This design was run with a modified .lib file in place of the original IHP SG13G2 PDK's. Gate delays, capacitances and power were changed (see the excerpt below), so these are not the results of the original IHP SG13G2. The PDK's .lef, .gds and wire RC files are unchanged.

$ cat src/rtl/pipe_pkg.sv
// rtl/pipe_pkg.sv - shared state encoding and NOP payload for pipeline stages
package pipe_pkg;

  typedef enum logic [1:0] {
    EMPTY = 2'd0,
    ONE   = 2'd1,
    FULL  = 2'd2
  } pipe_state_e;

  // ADDI x0,x0,0: the payload a bubble carries downstream.
  localparam logic [31:0] NOP_INSN = 32'h0000_0013;

endpackage

$ cat src/rtl/pipe_stage_if.sv
// rtl/pipe_stage_if.sv - upstream/downstream valid-ready handshake bundle
interface pipe_stage_if #(
  parameter int DATA_W = 32
);

  logic              s_valid;
  logic              s_ready;
  logic [DATA_W-1:0] s_data;
  logic              m_valid;
  logic              m_ready;
  logic [DATA_W-1:0] m_data;

  // master: the surroundings (producer upstream, consumer downstream)
  modport master (
    output s_valid, s_data, m_ready,
    input  s_ready, m_valid, m_data
  );

  // slave: the stage itself
  modport slave (
    input  s_valid, s_data, m_ready,
    output s_ready, m_valid, m_data
  );

endinterface

$ cat src/rtl/pipe_skid_reg.sv
// rtl/pipe_skid_reg.sv - one payload register with load and clear (clear wins)
module pipe_skid_reg #(
  parameter int                DATA_W  = 32,
  parameter logic [DATA_W-1:0] RST_VAL = '0
) (
  input  logic              clk,
  input  logic              rst_n,
  input  logic              load,
  input  logic              clear,
  input  logic [DATA_W-1:0] d,
  output logic [DATA_W-1:0] q
);

  logic [DATA_W-1:0] data_q;
  logic [DATA_W-1:0] data_d;

  always_comb begin
    data_d = data_q;
    if (clear) begin
      data_d = RST_VAL;
    end else if (load) begin
      data_d = d;
    end
  end

  always_ff @(posedge clk or negedge rst_n) begin
    if (!rst_n) begin
      data_q <= RST_VAL;
    end else begin
      data_q <= data_d;
    end
  end

  assign q = data_q;

endmodule

$ cat src/rtl/pipe_stage.sv
// rtl/pipe_stage.sv - registered valid/ready pipeline stage; PIPE_STAGE_SKID_EN selects the 2-entry skid build
module pipe_stage
  import pipe_pkg::*;
#(
  parameter int                DATA_W   = 32,
  parameter logic [DATA_W-1:0] NOP_DATA = DATA_W'(NOP_INSN)
) (
  input  logic         clk,
  input  logic         rst,
  input  logic         flush,
  pipe_stage_if.slave  bus,
  output logic [1:0]   occ
);

  pipe_state_e       state_q;
  pipe_state_e       state_d;
  logic              m_valid_q;
  logic              m_valid_d;
  logic              main_load;
  logic              main_clr;
  logic [DATA_W-1:0] main_in;
  logic [DATA_W-1:0] main_q;
  logic              s_fire;
  logic              m_fire;

  assign m_fire = m_valid_q & bus.m_ready;

  pipe_skid_reg #(
    .DATA_W  (DATA_W),
    .RST_VAL (NOP_DATA)
  ) u_main (
    .clk   (clk),
    .rst_n (rst),
    .load  (main_load),
    .clear (main_clr),
    .d     (main_in),
    .q     (main_q)
  );

`ifdef PIPE_STAGE_SKID_EN

  logic              s_ready_q;
  logic              s_ready_d;
  logic              skid_load;
  logic              skid_clr;
  logic              main_from_skid;
  logic [DATA_W-1:0] skid_q;

  assign s_fire  = bus.s_valid & s_ready_q;
  assign main_in = main_from_skid ? skid_q : bus.s_data;

  pipe_skid_reg #(
    .DATA_W  (DATA_W),
    .RST_VAL (NOP_DATA)
  ) u_skid (
    .clk   (clk),
    .rst_n (rst),
    .load  (skid_load),
    .clear (skid_clr),
    .d     (bus.s_data),
    .q     (skid_q)
  );

  always_comb begin
    state_d        = state_q;
    main_load      = 1'b0;
    main_clr       = 1'b0;
    skid_load      = 1'b0;
    skid_clr       = 1'b0;
    main_from_skid = 1'b0;
    if (flush) begin
      state_d  = EMPTY;
      main_clr = 1'b1;
      skid_clr = 1'b1;
    end else begin
      unique case (state_q)
        EMPTY: begin
          if (s_fire) begin
            state_d   = ONE;
            main_load = 1'b1;
          end
        end
        ONE: begin
          if (s_fire && m_fire) begin
            main_load = 1'b1;
          end else if (m_fire) begin
            state_d  = EMPTY;
            main_clr = 1'b1;
          end else if (s_fire) begin
            state_d   = FULL;
            skid_load = 1'b1;
          end
        end
        FULL: begin
          // s_ready is low here, so only the head can leave; skid slides into main.
          if (m_fire) begin
            state_d        = ONE;
            main_load      = 1'b1;
            main_from_skid = 1'b1;
            skid_clr       = 1'b1;
          end
        end
        default: begin
          state_d  = EMPTY;
          main_clr = 1'b1;
          skid_clr = 1'b1;
        end
      endcase
    end
    m_valid_d = (state_d != EMPTY);
    s_ready_d = (state_d != FULL);
  end

  always_ff @(posedge clk or negedge rst) begin
    if (!rst) begin
      s_ready_q <= 1'b1;
    end else begin
      s_ready_q <= s_ready_d;
    end
  end

  assign bus.s_ready = s_ready_q;
  assign occ         = state_q;

`else

  // Single register: accept whenever the held entry is leaving or there is none.
  assign bus.s_ready = bus.m_ready | ~m_valid_q;
  assign s_fire      = bus.s_valid & bus.s_ready;
  assign main_in     = bus.s_data;

  always_comb begin
    state_d   = state_q;
    main_load = 1'b0;
    main_clr  = 1'b0;
    if (flush) begin
      state_d  = EMPTY;
      main_clr = 1'b1;
    end else begin
      unique case (state_q)
        EMPTY: begin
          if (s_fire) begin
            state_d   = ONE;
            main_load = 1'b1;
          end
        end
        ONE: begin
          if (s_fire) begin
            main_load = 1'b1;
          end else if (m_fire) begin
            state_d  = EMPTY;
            main_clr = 1'b1;
          end
        end
        default: begin
          state_d  = EMPTY;
          main_clr = 1'b1;
        end
      endcase
    end
    m_valid_d = (state_d != EMPTY);
  end

  assign occ = {1'b0, m_valid_q};

`endif

  always_ff @(posedge clk or negedge rst) begin
    if (!rst) begin
      state_q   <= EMPTY;
      m_valid_q <= 1'b0;
    end else begin
      state_q   <= state_d;
      m_valid_q <= m_valid_d;
    end
  end

  assign bus.m_valid = m_valid_q;
  assign bus.m_data  = main_q;

endmodule
$ cat src/flat_wrapper.sv
// flat-port wrapper written by rule: the top's interface ports become plain ports
module pipe_stage_flat import pipe_pkg::*;
#(
  parameter int                DATA_W   = 32,
  parameter logic [DATA_W-1:0] NOP_DATA = DATA_W'(NOP_INSN)
)
  (clk, rst, flush, occ, bus_s_valid, bus_s_data, bus_m_ready, bus_s_ready, bus_m_valid, bus_m_data);
  pipe_stage_if #(.DATA_W(DATA_W)) bus_i ();
  input  logic clk;
  input  logic rst;
  input  logic flush;
  output logic [1:0] occ;
  input wire logic [$bits(bus_i.s_valid)-1:0] bus_s_valid;
  input wire logic [$bits(bus_i.s_data)-1:0] bus_s_data;
  input wire logic [$bits(bus_i.m_ready)-1:0] bus_m_ready;
  output wire logic [$bits(bus_i.s_ready)-1:0] bus_s_ready;
  output wire logic [$bits(bus_i.m_valid)-1:0] bus_m_valid;
  output wire logic [$bits(bus_i.m_data)-1:0] bus_m_data;
  assign bus_i.s_valid = bus_s_valid;
  assign bus_i.s_data = bus_s_data;
  assign bus_i.m_ready = bus_m_ready;
  assign bus_s_ready = bus_i.s_ready;
  assign bus_m_valid = bus_i.m_valid;
  assign bus_m_data = bus_i.m_data;
  pipe_stage #(.DATA_W(DATA_W), .NOP_DATA(NOP_DATA)) u_core (.clk(clk), .rst(rst), .flush(flush), .bus(bus_i), .occ(occ));
endmodule
$ cat config.mk
export PLATFORM = ihp-sg13g2
export DESIGN_NAME = pipe_stage_flat
export DESIGN_NICKNAME = d
export VERILOG_FILES = /design/src/rtl/pipe_pkg.sv /design/src/rtl/pipe_stage_if.sv /design/src/rtl/pipe_skid_reg.sv /design/src/rtl/pipe_stage.sv /design/src/flat_wrapper.sv
export SDC_FILE = /design/constraint.sdc
export NUM_CORES = 1
export LEC_CHECK = 0
export BUFFER_PORTS_ARGS = -buffer_cell sg13g2_buf_4
export CAP_MARGIN = 10
export CORE_MARGIN = 20
export CORE_UTILIZATION = 52
export DETAILED_ROUTE_END_ITERATION = 8
export HOLD_SLACK_MARGIN = 0.08
export LIB_FILES = /design/modified/sg13g2_stdcell_typ_1p20V_25C.lib
export PLACE_DENSITY = 0.9
export SLEW_MARGIN = 20
export SYNTH_ARGS = -nofsm -noshare
export SYNTH_HDL_FRONTEND = slang
export SYNTH_HIERARCHICAL = 1
export SYNTH_SLANG_ARGS = --single-unit
$ cat constraint.sdc
create_clock -name clk -period 1.5 [get_ports clk]
set_clock_uncertainty 0.15 [all_clocks]
set_input_delay 0.15 -clock clk [delete_from_list [all_inputs] [get_ports clk]]
set_output_delay 0.15 -clock clk [all_outputs]
set_load 0.02 [all_outputs]
$ cat ihp-sg13g2_excerpts/config.mk
# Excerpt of ihp-sg13g2/config.mk
# A value set with ?= is a default, which the design's own settings replace.
export DONT_USE_CELLS += \
sg13g2_lgcp_1 \
sg13g2_sighold \
sg13g2_slgcp_1 \
sg13g2_dfrbp_2
export IO_PLACER_V ?= Metal2
export IO_PLACER_H ?= Metal3
export CORE_MARGIN ?= 17.5
export PLACE_DENSITY ?= 0.65
export MIN_ROUTING_LAYER    ?= Metal2
export MAX_ROUTING_LAYER    ?= Metal5
$ cat ihp-sg13g2_excerpts/tech.lef
# Excerpt of ihp-sg13g2/lef/sg13g2_tech.lef
LAYER Metal2
  TYPE ROUTING ;
  DIRECTION VERTICAL ;
  PITCH 0.48 ;
  WIDTH 0.20 ;
END Metal2
LAYER Metal3
  TYPE ROUTING ;
  DIRECTION HORIZONTAL ;
  PITCH 0.42 ;
  WIDTH 0.20 ;
END Metal3
LAYER Metal4
  TYPE ROUTING ;
  DIRECTION VERTICAL ;
  PITCH 0.48 ;
  WIDTH 0.20 ;
END Metal4
LAYER Metal5
  TYPE ROUTING ;
  DIRECTION HORIZONTAL ;
  PITCH 0.42 ;
  WIDTH 0.20 ;
END Metal5
# Excerpt of ihp-sg13g2/lef/sg13g2_stdcell.lef
SITE CoreSite
  CLASS CORE ;
  SIZE 0.48 BY 3.78 ;
END CoreSite
$ cat ihp-sg13g2_excerpts/setRC.tcl
# Excerpt of ihp-sg13g2/setRC.tcl
# kohm/um and pF/um, for estimates until the routed wires are extracted.
set_layer_rc -layer Metal2 -resistance 2.53519E-03 -capacitance 1.69121E-04
set_layer_rc -layer Metal3 -resistance 1.54329E-03 -capacitance 1.82832E-04
set_layer_rc -layer Metal4 -resistance 6.31424E-04 -capacitance 1.66454E-04
set_layer_rc -layer Metal5 -resistance 6.84051E-04 -capacitance 8.57431E-05
set_wire_rc -signal -resistance 2.07259E-03 -capacitance 1.73072E-04
set_wire_rc -clock -resistance 2.48603E-03 -capacitance 1.44812E-04
$ cat ihp-sg13g2_excerpts/modified/cells.lib
/* Modified .lib (not the original IHP SG13G2 values) */
/* Excerpt of the modified library that the flow read. Cells: for some kinds of gate, the type with
   the most total area after synthesis of run 1. It also covers part of the worst setup path after
   layout of run 1. Some of that path's arcs have their delay table, with only the index points near
   the path's slews and loads. Further tables are examples, with their first few index points only.
   Other cells, attributes and tables are omitted. */
/* /design/modified/sg13g2_stdcell_typ_1p20V_25C.lib (modified) */
library (sg13g2_stdcell_typ_1p20V_25C) {
  delay_model : table_lookup;
  capacitive_load_unit (1,pf);
  leakage_power_unit : "1pW";
  time_unit : "1ns";
  voltage_unit : "1V";
  nom_voltage : 1.2;
  power_lut_template (POWER_7x7ds1) {
    variable_1 : input_transition_time;
    variable_2 : total_output_net_capacitance;
  }
  lu_table_template (TIMING_DELAY_7x7ds1) {
    variable_1 : input_net_transition;
    variable_2 : total_output_net_capacitance;
  }
  power_lut_template (passive_POWER_7x1ds1) {
    variable_1 : input_transition_time;
  }
  cell (sg13g2_a21oi_1) {
    area : 9.072;
    cell_leakage_power : 156.833;
    pin (Y) {
      direction : "output";
      function : "!((A1*A2)+B1)";
      timing () {
        related_pin : "A2";
        timing_sense : negative_unate;
        timing_type : combinational;
        cell_fall (TIMING_DELAY_7x7ds1) {
          index_1 ("0.0186, 0.0966, 0.174");
          index_2 ("0.001, 0.0234, 0.039");
          values ( \
            "0.0406656, 0.128566, 0.188095", \
            "0.0674484, 0.163292, 0.223315", \
            "0.085054, 0.193368, 0.255808" \
          );
        }
      }
      internal_power () {
        related_pin : "B1";
        rise_power (POWER_7x7ds1) {
          index_1 ("0.0186, 0.0966");
          index_2 ("0.001, 0.0234");
          values ( \
            "0.00189611, 0.00227442", \
            "0.00184585, 0.00206401" \
          );
        }
      }
    }
    pin (A1) {
      direction : "input";
      capacitance : 0.00352629;
    }
    pin (A2) {
      direction : "input";
      capacitance : 0.0035679;
    }
    pin (B1) {
      direction : "input";
      capacitance : 0.0033676;
    }
  }
  cell (sg13g2_and2_1) {
    area : 9.072;
    cell_leakage_power : 258.707;
    pin (X) {
      direction : "output";
      function : "(A*B)";
      timing () {
        related_pin : "B";
        timing_sense : positive_unate;
        timing_type : combinational;
        cell_rise (TIMING_DELAY_7x7ds1) {
          index_1 ("0.0186, 0.0966");
          index_2 ("0.0234, 0.039");
          values ( \
            "0.0768389, 0.100813", \
            "0.0942777, 0.118283" \
          );
        }
      }
    }
    pin (A) {
      direction : "input";
      capacitance : 0.00266969;
    }
    pin (B) {
      direction : "input";
      capacitance : 0.00266293;
    }
  }
  cell (sg13g2_buf_16) {
    area : 45.36;
    cell_leakage_power : 2410.58;
    pin (X) {
      direction : "output";
      function : "A";
    }
    pin (A) {
      direction : "input";
      capacitance : 0.0182434;
    }
  }
  cell (sg13g2_dfrbpq_1) {
    area : 48.9888;
    cell_leakage_power : 750.459;
    pin (Q) {
      direction : "output";
      function : "IQ";
      timing () {
        related_pin : "CLK";
        timing_sense : non_unate;
        timing_type : rising_edge;
        cell_rise (TIMING_DELAY_7x7ds1) {
          index_1 ("0.0186, 0.0966, 0.174");
          index_2 ("0.001, 0.0234, 0.039");
          values ( \
            "0.151623, 0.214909, 0.256926", \
            "0.188067, 0.251911, 0.29404", \
            "0.212965, 0.276693, 0.318811" \
          );
        }
      }
    }
    pin (CLK) {
      direction : "input";
      capacitance : 0.00337901;
      internal_power () {
        rise_power (passive_POWER_7x1ds1) {
          index_1 ("0.0186, 0.0966, 0.174");
          values ( \
            "0.00905838, 0.00874161, 0.00876326" \
          );
        }
      }
    }
    pin (D) {
      direction : "input";
      capacitance : 0.00173194;
    }
    pin (RESET_B) {
      direction : "input";
      capacitance : 0.00620573;
    }
    ff (IQ,IQN) {
      clear : "RESET_B'";
      clocked_on : "CLK";
      next_state : "D";
    }
  }
  cell (sg13g2_dlygate4sd3_1) {
    area : 16.3296;
    pin (X) {
      direction : "output";
      function : "A";
      timing () {
        related_pin : "A";
        timing_sense : positive_unate;
        timing_type : combinational;
        cell_fall (TIMING_DELAY_7x7ds1) {
          index_1 ("0.0186, 0.0966");
          index_2 ("0.001, 0.0234");
          values ( \
            "0.30868, 0.375865", \
            "0.345784, 0.412949" \
          );
        }
      }
    }
    pin (A) {
      direction : "input";
      capacitance : 0.00160687;
    }
  }
  cell (sg13g2_inv_1) {
    area : 5.4432;
    cell_leakage_power : 108.366;
    pin (Y) {
      direction : "output";
      function : "!(A)";
      timing () {
        related_pin : "A";
        timing_sense : negative_unate;
        timing_type : combinational;
        cell_rise (TIMING_DELAY_7x7ds1) {
          index_1 ("0.0186, 0.0966, 0.174");
          index_2 ("0.001, 0.0234, 0.039");
          values ( \
            "0.0111049, 0.0458443, 0.069194", \
            "0.02151, 0.0687847, 0.0930647", \
            "0.026708, 0.0869562, 0.114068" \
          );
        }
      }
    }
    pin (A) {
      direction : "input";
      capacitance : 0.00338359;
    }
  }
  cell (sg13g2_nand2b_1) {
    area : 9.072;
    cell_leakage_power : 138.907;
    pin (Y) {
      direction : "output";
      function : "!(!A_N*B)";
      timing () {
        related_pin : "A_N";
        timing_sense : positive_unate;
        timing_type : combinational;
        cell_rise (TIMING_DELAY_7x7ds1) {
          index_1 ("0.0186, 0.0966, 0.174, 0.3294");
          index_2 ("0.001, 0.0234, 0.039");
          values ( \
            "0.0500063, 0.11286, 0.154641", \
            "0.0820235, 0.145426, 0.187385", \
            "0.102216, 0.166198, 0.208092", \
            "0.130668, 0.196801, 0.23861" \
          );
        }
      }
      internal_power () {
        related_pin : "B";
        rise_power (POWER_7x7ds1) {
          index_1 ("0.0186, 0.0966, 0.174");
          index_2 ("0.001, 0.0234, 0.039");
          values ( \
            "0.00152781, 0.00164231, 0.00162272", \
            "0.00141962, 0.00154367, 0.00156174", \
            "0.00151713, 0.00149855, 0.00152592" \
          );
        }
      }
    }
    pin (A_N) {
      direction : "input";
      capacitance : 0.00295968;
    }
    pin (B) {
      direction : "input";
      capacitance : 0.00399349;
    }
  }
  cell (sg13g2_nor2b_1) {
    area : 9.072;
    pin (Y) {
      direction : "output";
      function : "!(A+!B_N)";
      timing () {
        related_pin : "A";
        timing_sense : negative_unate;
        timing_type : combinational;
        cell_rise (TIMING_DELAY_7x7ds1) {
          index_1 ("0.0186, 0.0966");
          index_2 ("0.001, 0.0234, 0.039");
          values ( \
            "0.0183674, 0.0874058, 0.134293", \
            "0.0302921, 0.105747, 0.152694" \
          );
        }
      }
    }
    pin (A) {
      direction : "input";
      capacitance : 0.00274807;
    }
    pin (B_N) {
      direction : "input";
      capacitance : 0.00212997;
    }
  }
  cell (sg13g2_nor3_1) {
    area : 9.072;
    cell_leakage_power : 97.9366;
    pin (Y) {
      direction : "output";
      function : "!(A+B+C)";
    }
    pin (A) {
      direction : "input";
      capacitance : 0.00283032;
    }
    pin (B) {
      direction : "input";
      capacitance : 0.00284092;
    }
    pin (C) {
      direction : "input";
      capacitance : 0.00272483;
    }
  }
  cell (sg13g2_tielo) {
    area : 7.2576;
    cell_leakage_power : 59.5834;
    pin (L_LO) {
      direction : "output";
      function : "0";
    }
  }
}
Results with the modified .lib:
# --- The excerpt's cells in the synthesized netlist of run 1 ---
synth_cells_by_type:
  columns: ["cell_type", "n", "total_area_um2"]
  rows:
  - ["dfrbpq_1", 33, 1616.6]
  - ["nand2b_1", 30, 272.2]
  - ["a21oi_1", 29, 263.1]
  - ["buf_16", 4, 181.4]
  - ["and2_1", 4, 36.3]
  - ["nor3_1", 3, 27.2]
  - ["inv_1", 4, 21.8]
  - ["nor2b_1", 1, 9.1]
  - ["tielo", 1, 7.3]
  - ["types not in the excerpt (8)", 44, 393.7]
  - ["all cells", 153, 2828.6]

# --- Worst setup path after layout of run 1, arc by arc ---
# Loads are pin plus wire capacitance. Wire resistance can move a delay away from a plain table lookup.
layout_path_start:
  path_kind: "in2reg"
  input_arrival_ns: 0.1500
layout_arcs:
  columns: ["cell_type", "pins", "edges", "input_wire_delay_ns", "input_transition_ns", "output_load_pF", "arc_delay_ns"]
  rows:
  - ["dlygate4sd3_1", "A -> X", "fall -> fall", 0.0001, 0.0003, 0.0065, 0.3163]
  - ["buf_4", "A -> X", "fall -> fall", 0.0001, 0.0399, 0.0144, 0.0705]
  - ["nor2b_1", "A -> Y", "fall -> rise", 0.0000, 0.0225, 0.0033, 0.0261]
  - ["and2_1", "B -> X", "rise -> rise", 0.0000, 0.0238, 0.0351, 0.0955]
  - ["buf_2", "A -> X", "rise -> rise", 0.0009, 0.0823, 0.0370, 0.1223]
  - ["buf_1", "A -> X", "rise -> rise", 0.0003, 0.0732, 0.0379, 0.1541]
  - ["nand2b_1", "A_N -> Y", "rise -> rise", 0.0007, 0.1375, 0.0078, 0.1120]
  - ["a21oi_1", "A2 -> Y", "rise -> fall", 0.0001, 0.0463, 0.0089, 0.0821]
layout_path_end:
  arrival_ns: 1.1313
  t_required_ns: 1.4066
  setup_slack_ns: 0.2753

Results with the modified .lib:
==> results of run 1 <==
power by group through the flow:
stage	clock, uW	combinational [uW]	sequential, uW
global route	459	264	1030
detailed placement	0	197	1040
finish	408	246	1030
floorplan	0	91.0	1060
global placement	0	189	1040
CTS	418	241	1030
critical path, stage by stage:
cell and delay, ns:
dlygate4sd3_1 0.32, buf_4 0.07, nor2b_1 0.03, and2_1 0.10, buf_2 0.12, buf_1 0.15
nand2b_1 0.11, a21oi_1 0.08
final timing paths:
path | from | end | slack, ns | depth (start not counted)
min reg2reg | u_core/u_main/q[0] | u_core/u_main/q[0] | 0.10 | 2
max in group asynchronous | rst | u_core/u_main/q[12] | 0.43 | 4
min | u_core/u_main/q[0] | u_core/u_main/q[0] | 0.10 | 2
max reg2reg | u_core/state_q[0] | u_core/u_main/q[13] | 0.34 | 6
max | flush | u_core/u_main/q[13] | 0.28 | 8
min in group asynchronous | rst | u_core/u_main/q[19] | 0.34 | 2
area by class of cell:
class / instances / area [um^2] / share of cell area
clock buffer: 9 / 131 / 0.0294
clock inverter: 7 / 38.1 / 0.00858
inverter: 4 / 21.8 / 0.00490
multi-input combinational: 102 / 882 / 0.199
sequential: 33 / 1620 / 0.364
tie: 1 / 7.26 / 0.00163
timing repair buffer: 125 / 1740 / 0.393
repair_timing:
action	4_1_cts	5_1_grt
endpoints found under the setup margin	0	0
endpoints found under the hold margin	39	0
hold buffers	35	0
per-stage QoR:
| stage | cells | power, uW | hold WS, ns | worst slack [ns] | cell area, um^2 |
|---|---|---|---|---|---|
| floorplan | 153 | 1150 | 0.0481 | 0.512 | 2830 |
| global placement | 230 | 1230 | 0.0901 | 0.452 | 3700 |
| detailed placement | 230 | 1240 | 0.0912 | 0.351 | 3700 |
| finish | 281 | 1690 | 0.100 | 0.275 | 4440 |
| global route | 281 | 1760 | 0.0984 | 0.259 | 4440 |
| CTS | 281 | 1690 | 0.102 | 0.302 | 4440 |
synthesized netlist by cell type:
cell type / n
buf_1: 3
buf_2: 3
nand2b_1: 30
buf_16: 4
nor3_1: 3
a21oi_1: 29
tielo: 1
inv_1: 4
nand2_1: 29
dfrbpq_1: 33
nor2_1: 3
buf_8: 3
a21oi_2: 1
and2_1: 4
nand2b_2: 1
nor2b_1: 1
nand3b_1: 1
registers in the layout (all words and copies together) (netlist names):
register,count
u_core/state_q,1
u_core/u_main/q,32
metal layers:
layer / vias to the layer above / part of all wire / track usage
Metal1: 760 / - / -
Metal2: 686 / 0.53 / 0.225
Metal3: 44 / 0.42 / 0.114
Metal4: 5 / 0.043 / 0.00379
Metal5: - / 0.0053 / 0
placed cells by master, fill, tap and decap left out, types with 2 or more instances in the layout:
cell type / n
dlygate4sd3_1: 35
buf_4: 80
nand2b_1: 30
nor2_1: 3
nand2_1: 29
and2_1: 4
dfrbpq_1: 33
buf_1: 17
buf_2: 2
a21oi_1: 29
inv_1: 11
nor3_1: 3
logic make-up (layout without fill, tap and decap cells):
logic type / after synthesis / count (layout) / synth area share
AO/OA/AOI/OAI: 30 / 30 / 0.0981
buffers and inverters: 17 / 145 / 0.114
flip-flops: 33 / 33 / 0.572
other: 1 / 1 / 0.00257
AND/OR/NAND/NOR: 72 / 72 / 0.214
==> run summary, run 1 <==
RUN STATUS
--------------------------------------------------------------------------------------------------
Status                                                                                finished clean

TIMING
--------------------------------------------------------------------------------------------------
Highest Clock Rate                                                                         817 MHz
Accumulated negative setup slack                                                              0 ns
Final setup vio count                                                                            0
Final worst-path cycle share                                                                 0.816
Slew at the pin with the worst max-slew slack                                             0.240 ns
Remaining max-slew budget at the tightest pin                                                0.904
Max-fanout violation count                                                                       0
Setup repair after global routing missed its margin                                          false
Number of failing hold endpoints at the final stage                                              0
Slew Limit Fails                                                                                 0
Post-route minimum period                                                                  1.22 ns

DIE
--------------------------------------------------------------------------------------------------
Floorplan row count                                                                             18
Vertical die dimension                                                                      114 um
Width of the die                                                                            114 um
Tap cell count                                                                                   0
Io pins                                                                                         73
Floorplan Core Area                                                                      5000 um^2
Die Footprint                                                                           12900 um^2
Effective utilization at floorplan                                                           0.566

PLACEMENT
--------------------------------------------------------------------------------------------------
Final HPWL DP                                                                              5.28 mm
Port bufs                                                                                       71
Gpl congestion                                                                               0.576

DETAILED ROUTING
--------------------------------------------------------------------------------------------------
Vias                                                                                          1495
Initial detailed-routing violation count                                                        74
Wire length per cell after detailed routing                                                26.2 um
Post-DR vias/cell                                                                             5.32
Metal3 Routed Length                                                                       3.07 mm
Metal4 routed WL                                                                            315 um
Antenna viol nets, final                                                                         0
Routed length on Metal2                                                                    3.94 mm
Drt drc                                                                                          0
DR pass1 iterations                                                                              4
Sum of routed wire length over all layers                                                  7.36 mm

CTS
--------------------------------------------------------------------------------------------------
Number of post-CTS setup repair buffers                                                          0
Post-cts repair resize count                                                                     0
Clock transition time at the flip-flop clock pins of the worst setup and hold paths        0.04 ns
Clock buffers created by TritonCTS                                                               9
Clock tree from TritonCTS                                                                    built
Clk sink count                                                                                  33
Maximum level of the CTS H-tree                                                                  3
Worst-case clock buffer depth                                                                    2
Clock network latency to the later pin of the worst-skew pair                              0.18 ns
Clock tree root driver cell                                                                  buf_4

WORST SETUP PATH
--------------------------------------------------------------------------------------------------
Worst Setup Start Kind                                                                primary input
Max Fanout on Critical Path                                                                      8
Setup crit end kind                                                                       register
Required time at the worst-slack endpoint                                                  1.41 ns
Critical setup path kind                                                                    in2reg
Critical Path AT                                                                           1.13 ns

YOSYS
--------------------------------------------------------------------------------------------------
Number of library cell types mapped by synthesis                                                17
Yosys synthesis warning count                                                                    5
Instance count of the mapped netlist                                                           153
Summed instance area of the synthesized netlist                                          2830 um^2
Biggest area contributors in the synthesized netlist                                  dfrbpq_1 (57%), nand2b_1 (9.6%), a21oi_1 (9.3%)
Average instance area after synthesis                                                    18.5 um^2
Net count after synthesis                                                                      190
Area fraction of the dominant cell type after synthesis                                      0.572
Post-synthesis register bit count                                                               33
Proportion of synthesized chip area in sequential cells                                      0.572
Cell type with the largest total area after synthesis                                     dfrbpq_1

GRT
--------------------------------------------------------------------------------------------------
Global-route wire length before repair                                                     11.0 mm
Antenna violations before repair                                                                 0
Global route total overflow                                                                      0
Via count of the first global-routing pass                                                    1546
Pin count of the biggest net entering global routing                                             9
GR Util All Layers                                                                          0.0820

FINISH
--------------------------------------------------------------------------------------------------
Filler cell count in the final layout                                                          149
Total Nets Final                                                                               313
Synth-to-layout area growth                                                                  57.0%
Final standard cell utilization of the core                                                  0.889
Ratio of cells with drive above 1 in the final layout                                        0.299
Antenna diode count                                                                              0

POWER
--------------------------------------------------------------------------------------------------
Part of the total power dissipated in combinational logic                                    0.146
Clk network pwr share                                                                        0.242
Power density normalized to cell area                                                  380 nW/um^2
Switching share of total power                                                               0.225
Sequential share of power                                                                    0.612
Worst vdd ir                                                                               3.06 mV
LEAKAGE                                                                                   0.127 uW
Int Power                                                                                  1310 uW
Power spent charging and discharging nets                                                   379 uW

MIN PATH
--------------------------------------------------------------------------------------------------
Worst hold path type                                                                       reg2reg

RUN
--------------------------------------------------------------------------------------------------
# Max-Cap Violations                                                                             0

(Power assumes the default switching activity.)
==> run 2: changes to the inputs <==
--- a/config.mk
+++ b/config.mk
@@ -8,11 +8,11 @@
 export BUFFER_PORTS_ARGS = -buffer_cell sg13g2_buf_4
 export CAP_MARGIN = 10
 export CORE_MARGIN = 20
-export CORE_UTILIZATION = 52
+export CORE_UTILIZATION = 48
 export DETAILED_ROUTE_END_ITERATION = 8
 export HOLD_SLACK_MARGIN = 0.08
 export LIB_FILES = /design/modified/sg13g2_stdcell_typ_1p20V_25C.lib
-export PLACE_DENSITY = 0.9
+export PLACE_DENSITY = 0.85
 export SLEW_MARGIN = 20
 export SYNTH_ARGS = -nofsm -noshare
 export SYNTH_HDL_FRONTEND = slang
==> constraint.sdc (replaced) <==
create_clock -name clk -period 1.17 [get_ports clk]
set_clock_uncertainty 0.15 [all_clocks]
set_input_delay 0.117 -clock clk [delete_from_list [all_inputs] [get_ports clk]]
set_output_delay 0.117 -clock clk [all_outputs]
set_load 0.02 [all_outputs]
Results with the modified .lib:
==> run summary, run 2 (synthesis results as in run 1) <==
MIN PATH
--------------------------------------------------------------------------------------------------
Worst hold path endpoint                                                              u_core/u_main/q[0]
Worst Hold Path Cells                                                                            2   unchanged
Worst hold path type                                                                       reg2reg
Startpoint of the most critical hold path                                             u_core/u_main/q[0]

GRT
--------------------------------------------------------------------------------------------------
Pin count of the biggest net entering global routing                                             9   unchanged
Global route total overflow                                                                      0   unchanged
GR Util All Layers                                                                          0.0742   -0.00777
Global-route wire length before repair                                                     11.0 mm   about the same
Via count of the first global-routing pass                                                    1544   -0.13%
Antenna violations before repair                                                                 0   unchanged

POWER
--------------------------------------------------------------------------------------------------
LEAKAGE                                                                                   0.156 uW   +22%
Power density normalized to cell area                                                  482 nW/um^2   +27%
Worst vdd ir                                                                               6.33 mV   +110%

TIMING
--------------------------------------------------------------------------------------------------
Final worst-path cycle share                                                                 0.926
Max-fanout violation count                                                                       0   unchanged
Remaining max-slew budget at the tightest pin                                                0.913   +0.00890
Setup repair after global routing missed its margin                                          false
Number of failing hold endpoints at the final stage                                              0   unchanged
Post-route minimum period                                                                  1.08 ns
Minimum hold slack                                                                        0.105 ns   +0.00453 ns
Slew at the pin with the worst max-slew slack                                             0.217 ns   -0.0223 ns
Accumulated negative setup slack                                                              0 ns   unchanged
Final setup vio count                                                                            0   unchanged
Slew Limit Fails                                                                                 0   unchanged
Highest Clock Rate                                                                         923 MHz

PLACEMENT
--------------------------------------------------------------------------------------------------
Gpl congestion                                                                               0.555   -3.6%
Final HPWL DP                                                                              5.12 mm   -3.1%
Port bufs                                                                                       71   unchanged

CTS
--------------------------------------------------------------------------------------------------
Clock network latency to the later pin of the worst-skew pair                              0.18 ns   about the same
Clock tree from TritonCTS                                                                    built
Clock transition time at the flip-flop clock pins of the worst setup and hold paths        0.03 ns   about the same
Clock buffers created by TritonCTS                                                               9   unchanged
Maximum level of the CTS H-tree                                                                  3   unchanged
Post-cts repair resize count                                                                     0   unchanged
Clk sink count                                                                                  33   unchanged
Clock tree root driver cell                                                                  buf_4
Worst-case clock buffer depth                                                                    2   unchanged

FINISH
--------------------------------------------------------------------------------------------------
Flip-flop count of the largest register, all copies and words added                             32   unchanged
Most frequent standard cell in the layout excluding fill and tap cells                       buf_4
Ratio of cells with drive above 1 in the final layout                                        0.304   +0.00526
Synth-to-layout area growth                                                                  59.8%
Total Nets Final                                                                               318   +1.6%
Highest-count cells in the layout ignoring fill and taps                              buf_4 (82), dlygate4sd3_1 (35), dfrbpq_1 (33), nand2b_1 (30)
Antenna diode count                                                                              0   unchanged
Filler cell count in the final layout                                                          187   +26%

DETAILED ROUTING
--------------------------------------------------------------------------------------------------
Vias                                                                                          1415   -5.4%
Initial detailed-routing violation count                                                        53   -28%
Sum of routed wire length over all layers                                                  6.97 mm   -5.3%
Routed length on Metal2                                                                    4.16 mm   +5.6%
Wire length per cell after detailed routing                                                24.4 um   -6.9%
Metal3 Routed Length                                                                       2.78 mm   -9.3%
Metal4 routed WL                                                                             32 um   -90%
Drt drc                                                                                          0   unchanged
Post-DR vias/cell                                                                             4.95   -7.0%
Antenna viol nets, final                                                                         0   unchanged
DR pass1 iterations                                                                              4   unchanged

RUN
--------------------------------------------------------------------------------------------------
# Max-Cap Violations                                                                             0   unchanged

WORST SETUP PATH
--------------------------------------------------------------------------------------------------
Max Fanout on Critical Path                                                                      8   unchanged
Required time at the worst-slack endpoint                                                  1.08 ns   -0.33 ns
Worst Setup Start Kind                                                                primary input
Flop-to-flop setup slack                                                                   0.12 ns   -0.22 ns
Worst reg2reg path startpoint                                                         u_core/state_q[0]
Number of cells traversed by the worst register-to-register path                                 6   unchanged
Critical Path AT                                                                           1.00 ns   -0.13 ns
Critical setup path kind                                                                    in2reg
Setup crit end kind                                                                       register
Terminus of the critical flop-to-flop path                                            u_core/u_main/q[21]

DIE
--------------------------------------------------------------------------------------------------
Width of the die                                                                            117 um   +2.6%
Floorplan row count                                                                             19   +1
Tap cell count                                                                                   0   unchanged
Io pins                                                                                         73   unchanged
Floorplan Core Area                                                                      5480 um^2   +9.7%
Effective utilization at floorplan                                                           0.516   -0.0500
Die Footprint                                                                           13600 um^2   +5.4%
Vertical die dimension                                                                      117 um   +2.6%

RUN STATUS
--------------------------------------------------------------------------------------------------
Status                                                                                finished clean

[run 2: timing repair]
action	CTS	global route
hold buffers	35	0
setup buffers	0	0
hold endpoints to repair	35	0
setup endpoints to repair	0	0
[run 2: area by class of cell]
cell class,instances,area [um^2],area share
repair buffers,130,1830,0.404
flip-flops and latches,33,1620,0.358
multi-input cells,102,882,0.195
clock buffers,9,131,0.0289
clock inverters,7,38.1,0.00843
inverters,4,21.8,0.00482
tie cells,1,7.26,0.00161
[run 2: report_power, final]
| part | switching, uW | total [uW] | internal, uW |
|---|---|---|---|
| Clock | 316 | 534 | 218 |
| Sequential | 21.0 | 1320 | 1300 |
| Combinational | 157 | 322 | 165 |
[run 2: worst max-delay path by stage]
stage | startpoint | to
2_1_floorplan | u_core/state_q[0] | u_core/u_main/q[24]
3_3_place_gp | u_core/state_q[0] | u_core/u_main/q[21]
3_5_place_dp | u_core/state_q[0] | u_core/u_main/q[21]
4_1_cts | flush | u_core/u_main/q[2]
5_1_grt | flush | u_core/u_main/q[30]
6_report | flush | u_core/u_main/q[30]
[run 2: per-layer routing]
metal,vias up,global-route usage,share of wire
Metal1,767,-,-
Metal4,0,0,0.0046
Metal3,12,0.107,0.40
Metal2,636,0.202,0.60
Metal5,-,0,0
[run 2: worst max-delay path, stage by stage]
cell	delay (ns)
dlygate4sd3_1	0.31
buf_4	0.07
nor2b_1	0.03
and2_1	0.08
buf_1	0.14
buf_1	0.12
nand2_1	0.06
a21oi_1	0.07
[run 2: through the flow]
stage	setup WS, ns	total power [uW]	instances	util	cell area [um^2]
2_1_floorplan	0.182	1470	153	-	2830
3_3_place_gp	0.185	1590	235	0.690	3780
3_5_place_dp	0.130	1600	235	0.690	3780
4_1_cts	0.0984	2170	286	0.825	4520
5_1_grt	0.0462	2260	286	0.825	4520
6_report	0.0865	2180	286	0.825	4520
==> run 3: changes to the inputs <==
--- a/config.mk
+++ b/config.mk
@@ -9,6 +9,7 @@
 export CAP_MARGIN = 10
 export CORE_MARGIN = 20
 export CORE_UTILIZATION = 48
+export CTS_BUF_LIST = sg13g2_buf_16
 export DETAILED_ROUTE_END_ITERATION = 8
 export HOLD_SLACK_MARGIN = 0.08
 export LIB_FILES = /design/modified/sg13g2_stdcell_typ_1p20V_25C.lib
@@ -18,3 +19,4 @@
 export SYNTH_HDL_FRONTEND = slang
 export SYNTH_HIERARCHICAL = 1
 export SYNTH_SLANG_ARGS = --single-unit
+export TNS_END_PERCENT = 20
Results with the modified .lib:
==> run summary, run 3 (synthesis results as in run 1) <==
RUN STATUS
--------------------------------------------------------------------------------------------------
Status                                                                                finished clean

DIE
--------------------------------------------------------------------------------------------------
Floorplan Core Area                                                                      5480 um^2   unchanged
Floorplan row count                                                                             19   unchanged
Tap cell count                                                                                   0   unchanged
Die Footprint                                                                           13600 um^2   unchanged
Io pins                                                                                         73   unchanged
Width of the die                                                                            117 um   unchanged
Effective utilization at floorplan                                                           0.516   unchanged
Vertical die dimension                                                                      117 um   unchanged

POWER
--------------------------------------------------------------------------------------------------
Power density normalized to cell area                                                  610 nW/um^2   +27%
Int Power                                                                                  2270 uW   +35%
Worst vdd ir                                                                               5.49 mV   -13%
Clk network pwr share                                                                        0.434   +0.189
Switching share of total power                                                               0.224   -0.00319
LEAKAGE                                                                                   0.156 uW   about the same
Power spent charging and discharging nets                                                   655 uW   +33%
Sequential share of power                                                                    0.454   -0.153
Final total power                                                                          2930 uW   +35%
Part of the total power dissipated in combinational logic                                    0.112   -0.036

CTS
--------------------------------------------------------------------------------------------------
Clock tree root driver cell                                                                 buf_16
Clock network latency to the later pin of the worst-skew pair                              0.13 ns   -0.05 ns
Number of post-CTS setup repair buffers                                                          0   unchanged
Clock transition time at the flip-flop clock pins of the worst setup and hold paths        0.02 ns   about the same
Clock tree from TritonCTS                                                                    built
Worst-case clock buffer depth                                                                    2   unchanged
Clk sink count                                                                                  33   unchanged
Maximum level of the CTS H-tree                                                                  3   unchanged
Clock buffers created by TritonCTS                                                               9   unchanged

TIMING
--------------------------------------------------------------------------------------------------
Slew Limit Fails                                                                                 0   unchanged
Slew at the pin with the worst max-slew slack                                             0.216 ns   -0.00117 ns
Setup repair after global routing missed its margin                                          false
Accumulated negative setup slack                                                              0 ns   unchanged
Minimum setup slack in the final design                                                  0.0465 ns   -0.0400 ns
Remaining max-slew budget at the tightest pin                                                0.914   about the same
Highest Clock Rate                                                                         890 MHz   -3.6%
Max-fanout violation count                                                                       0   unchanged
Final setup vio count                                                                            0   unchanged
Post-route minimum period                                                                  1.12 ns   +0.0400 ns
Number of failing hold endpoints at the final stage                                              0   unchanged
Final worst-path cycle share                                                                 0.960   +0.0342

WORST SETUP PATH
--------------------------------------------------------------------------------------------------
Setup crit end kind                                                                       register
Max Fanout on Critical Path                                                                      8   unchanged
Worst Setup Start Kind                                                                primary input
Kind of cell adding the most delay to the critical path                               buffers and inverters
Slowest-stage cell, CP                                                                dlygate4sd3_1
Critical setup path kind                                                                    in2reg
Critical Path AT                                                                           0.98 ns   -0.02 ns
CP cell instances                                                                     dlygate4sd3_1 > buf_4 > nor2b_1 > and2_1 > buf_2 > buf_1 > nand2_1 > a21oi_1
Required time at the worst-slack endpoint                                                  1.03 ns   -0.05 ns
Largest stage delay on the critical path                                                   0.31 ns   about the same
Number of buffer and inverter stages on the critical path                                        4   unchanged

GRT
--------------------------------------------------------------------------------------------------
Via count of the first global-routing pass                                                    1603   +3.8%
Global-route wire length before repair                                                     11.7 mm   +6.1%
Pin count of the biggest net entering global routing                                             9   unchanged
GR Util All Layers                                                                          0.0790   +0.00482
Global route total overflow                                                                      0   unchanged
Antenna violations before repair                                                                 0   unchanged

DETAILED ROUTING
--------------------------------------------------------------------------------------------------
Wire length per cell after detailed routing                                                27.0 um   +11%
Antenna viol nets, final                                                                         0   unchanged
Sum of routed wire length over all layers                                                  7.72 mm   +11%
Vias                                                                                          1559   +10%
Post-DR vias/cell                                                                             5.45   +10%
DR pass1 iterations                                                                              4   unchanged
Initial detailed-routing violation count                                                        89   +68%
Drt drc                                                                                          0   unchanged

FINISH
--------------------------------------------------------------------------------------------------
Total Nets Final                                                                               318   unchanged
FF/Latch Area                                                                            1620 um^2   unchanged
Most frequent standard cell in the layout excluding fill and tap cells                       buf_4
Highest-count cells in the layout ignoring fill and taps                              buf_4 (73), dlygate4sd3_1 (35), dfrbpq_1 (33), nand2b_1 (30)
Antenna diode count                                                                              0   unchanged
Filler cell count in the final layout                                                          154   -18%
Ratio of cells with drive above 1 in the final layout                                        0.315   +0.0105
Multi-input gate area in the final layout                                                 882 um^2   unchanged
Flip-flop count of the largest register, all copies and words added                             32   unchanged
Synth-to-layout area growth                                                                  69.9%

PLACEMENT
--------------------------------------------------------------------------------------------------
Final HPWL DP                                                                              5.12 mm   unchanged
Post-placement setup slack                                                                0.130 ns   unchanged
Gpl congestion                                                                               0.555   unchanged
Port bufs                                                                                       71   unchanged

MIN PATH
--------------------------------------------------------------------------------------------------
Worst hold path type                                                                       reg2reg

RUN
--------------------------------------------------------------------------------------------------
# Max-Cap Violations                                                                             0   unchanged

[run 3: cell types whose count changed in the layout (fill, tap and decap cells not counted)]
cell    change
buf_4       -9
buf_2       +3
buf_1       -3
buf_16      +9
[run 3: tightest hold or removal path: cells and delay by family (launching register included)]
family | cells | cell delay [ns]
DFF | 1 | 0.17
and+or+nand+nor | 2 | 0.05
[run 3: through the flow]
stage               instances  hold WS (ns)  instance area, um^2  utilization
floorplan                 153        0.0151                 2830            -
global placement          235        0.0897                 3780        0.690
detailed placement        235        0.0887                 3780        0.690
CTS                       286         0.103                 4800        0.876
global route              286         0.118                 4800        0.877
finish                    286         0.101                 4800        0.877
[run 3: area by class of cell]
| cell class | count | area share |
|---|---|---|
| Timing Repair Buffer | 130 | 0.381 |
| Inverter | 4 | 0.00453 |
| Multi-Input combinational cell | 102 | 0.184 |
| Tie cell | 1 | 0.00151 |
| Sequential cell | 33 | 0.336 |
| Clock buffer | 9 | 0.0850 |
| Clock inverter | 7 | 0.00793 |
[run 3: path summary, 6_finish.rpt]
kind | slack, ns | startpoint | end | cells after the start
hold reg to reg | 0.10 | u_core/u_main/q[0] | u_core/u_main/q[0] | 2
max in group asynchronous | 0.23 | rst | u_core/u_main/q[0] | 3
min in group asynchronous | 0.37 | rst | u_core/u_main/q[20] | 2
setup / recovery | 0.05 | flush | u_core/u_main/q[30] | 8
setup reg to reg | 0.11 | u_core/state_q[0] | u_core/u_main/q[18] | 6
hold / removal | 0.10 | u_core/u_main/q[0] | u_core/u_main/q[0] | 2
[run 3: timing repair]
action                     4_1_cts  5_1_grt
setup endpoints to repair        0        6
hold buffers                    35        0
hold endpoints to repair        35        0
gates resized for setup          0        3
[run 3: layer usage]
metal   wire length, um  vias up  track usage
Metal5               20        -            0
Metal4              290        5            0
Metal3             3040       46        0.113
Metal2             4370      735        0.216
Metal1                -      773            -
[run 3: power by group through the flow]
stage                     Combinational (uW)  Sequential (uW)  Clock [uW]
final                                    329             1330        1270
after global routing                     351             1330        1330
after CTS                                320             1330        1270
after detailed placement                 262             1330           0
after global placement                   257             1330           0
after floorplan                          117             1350           0
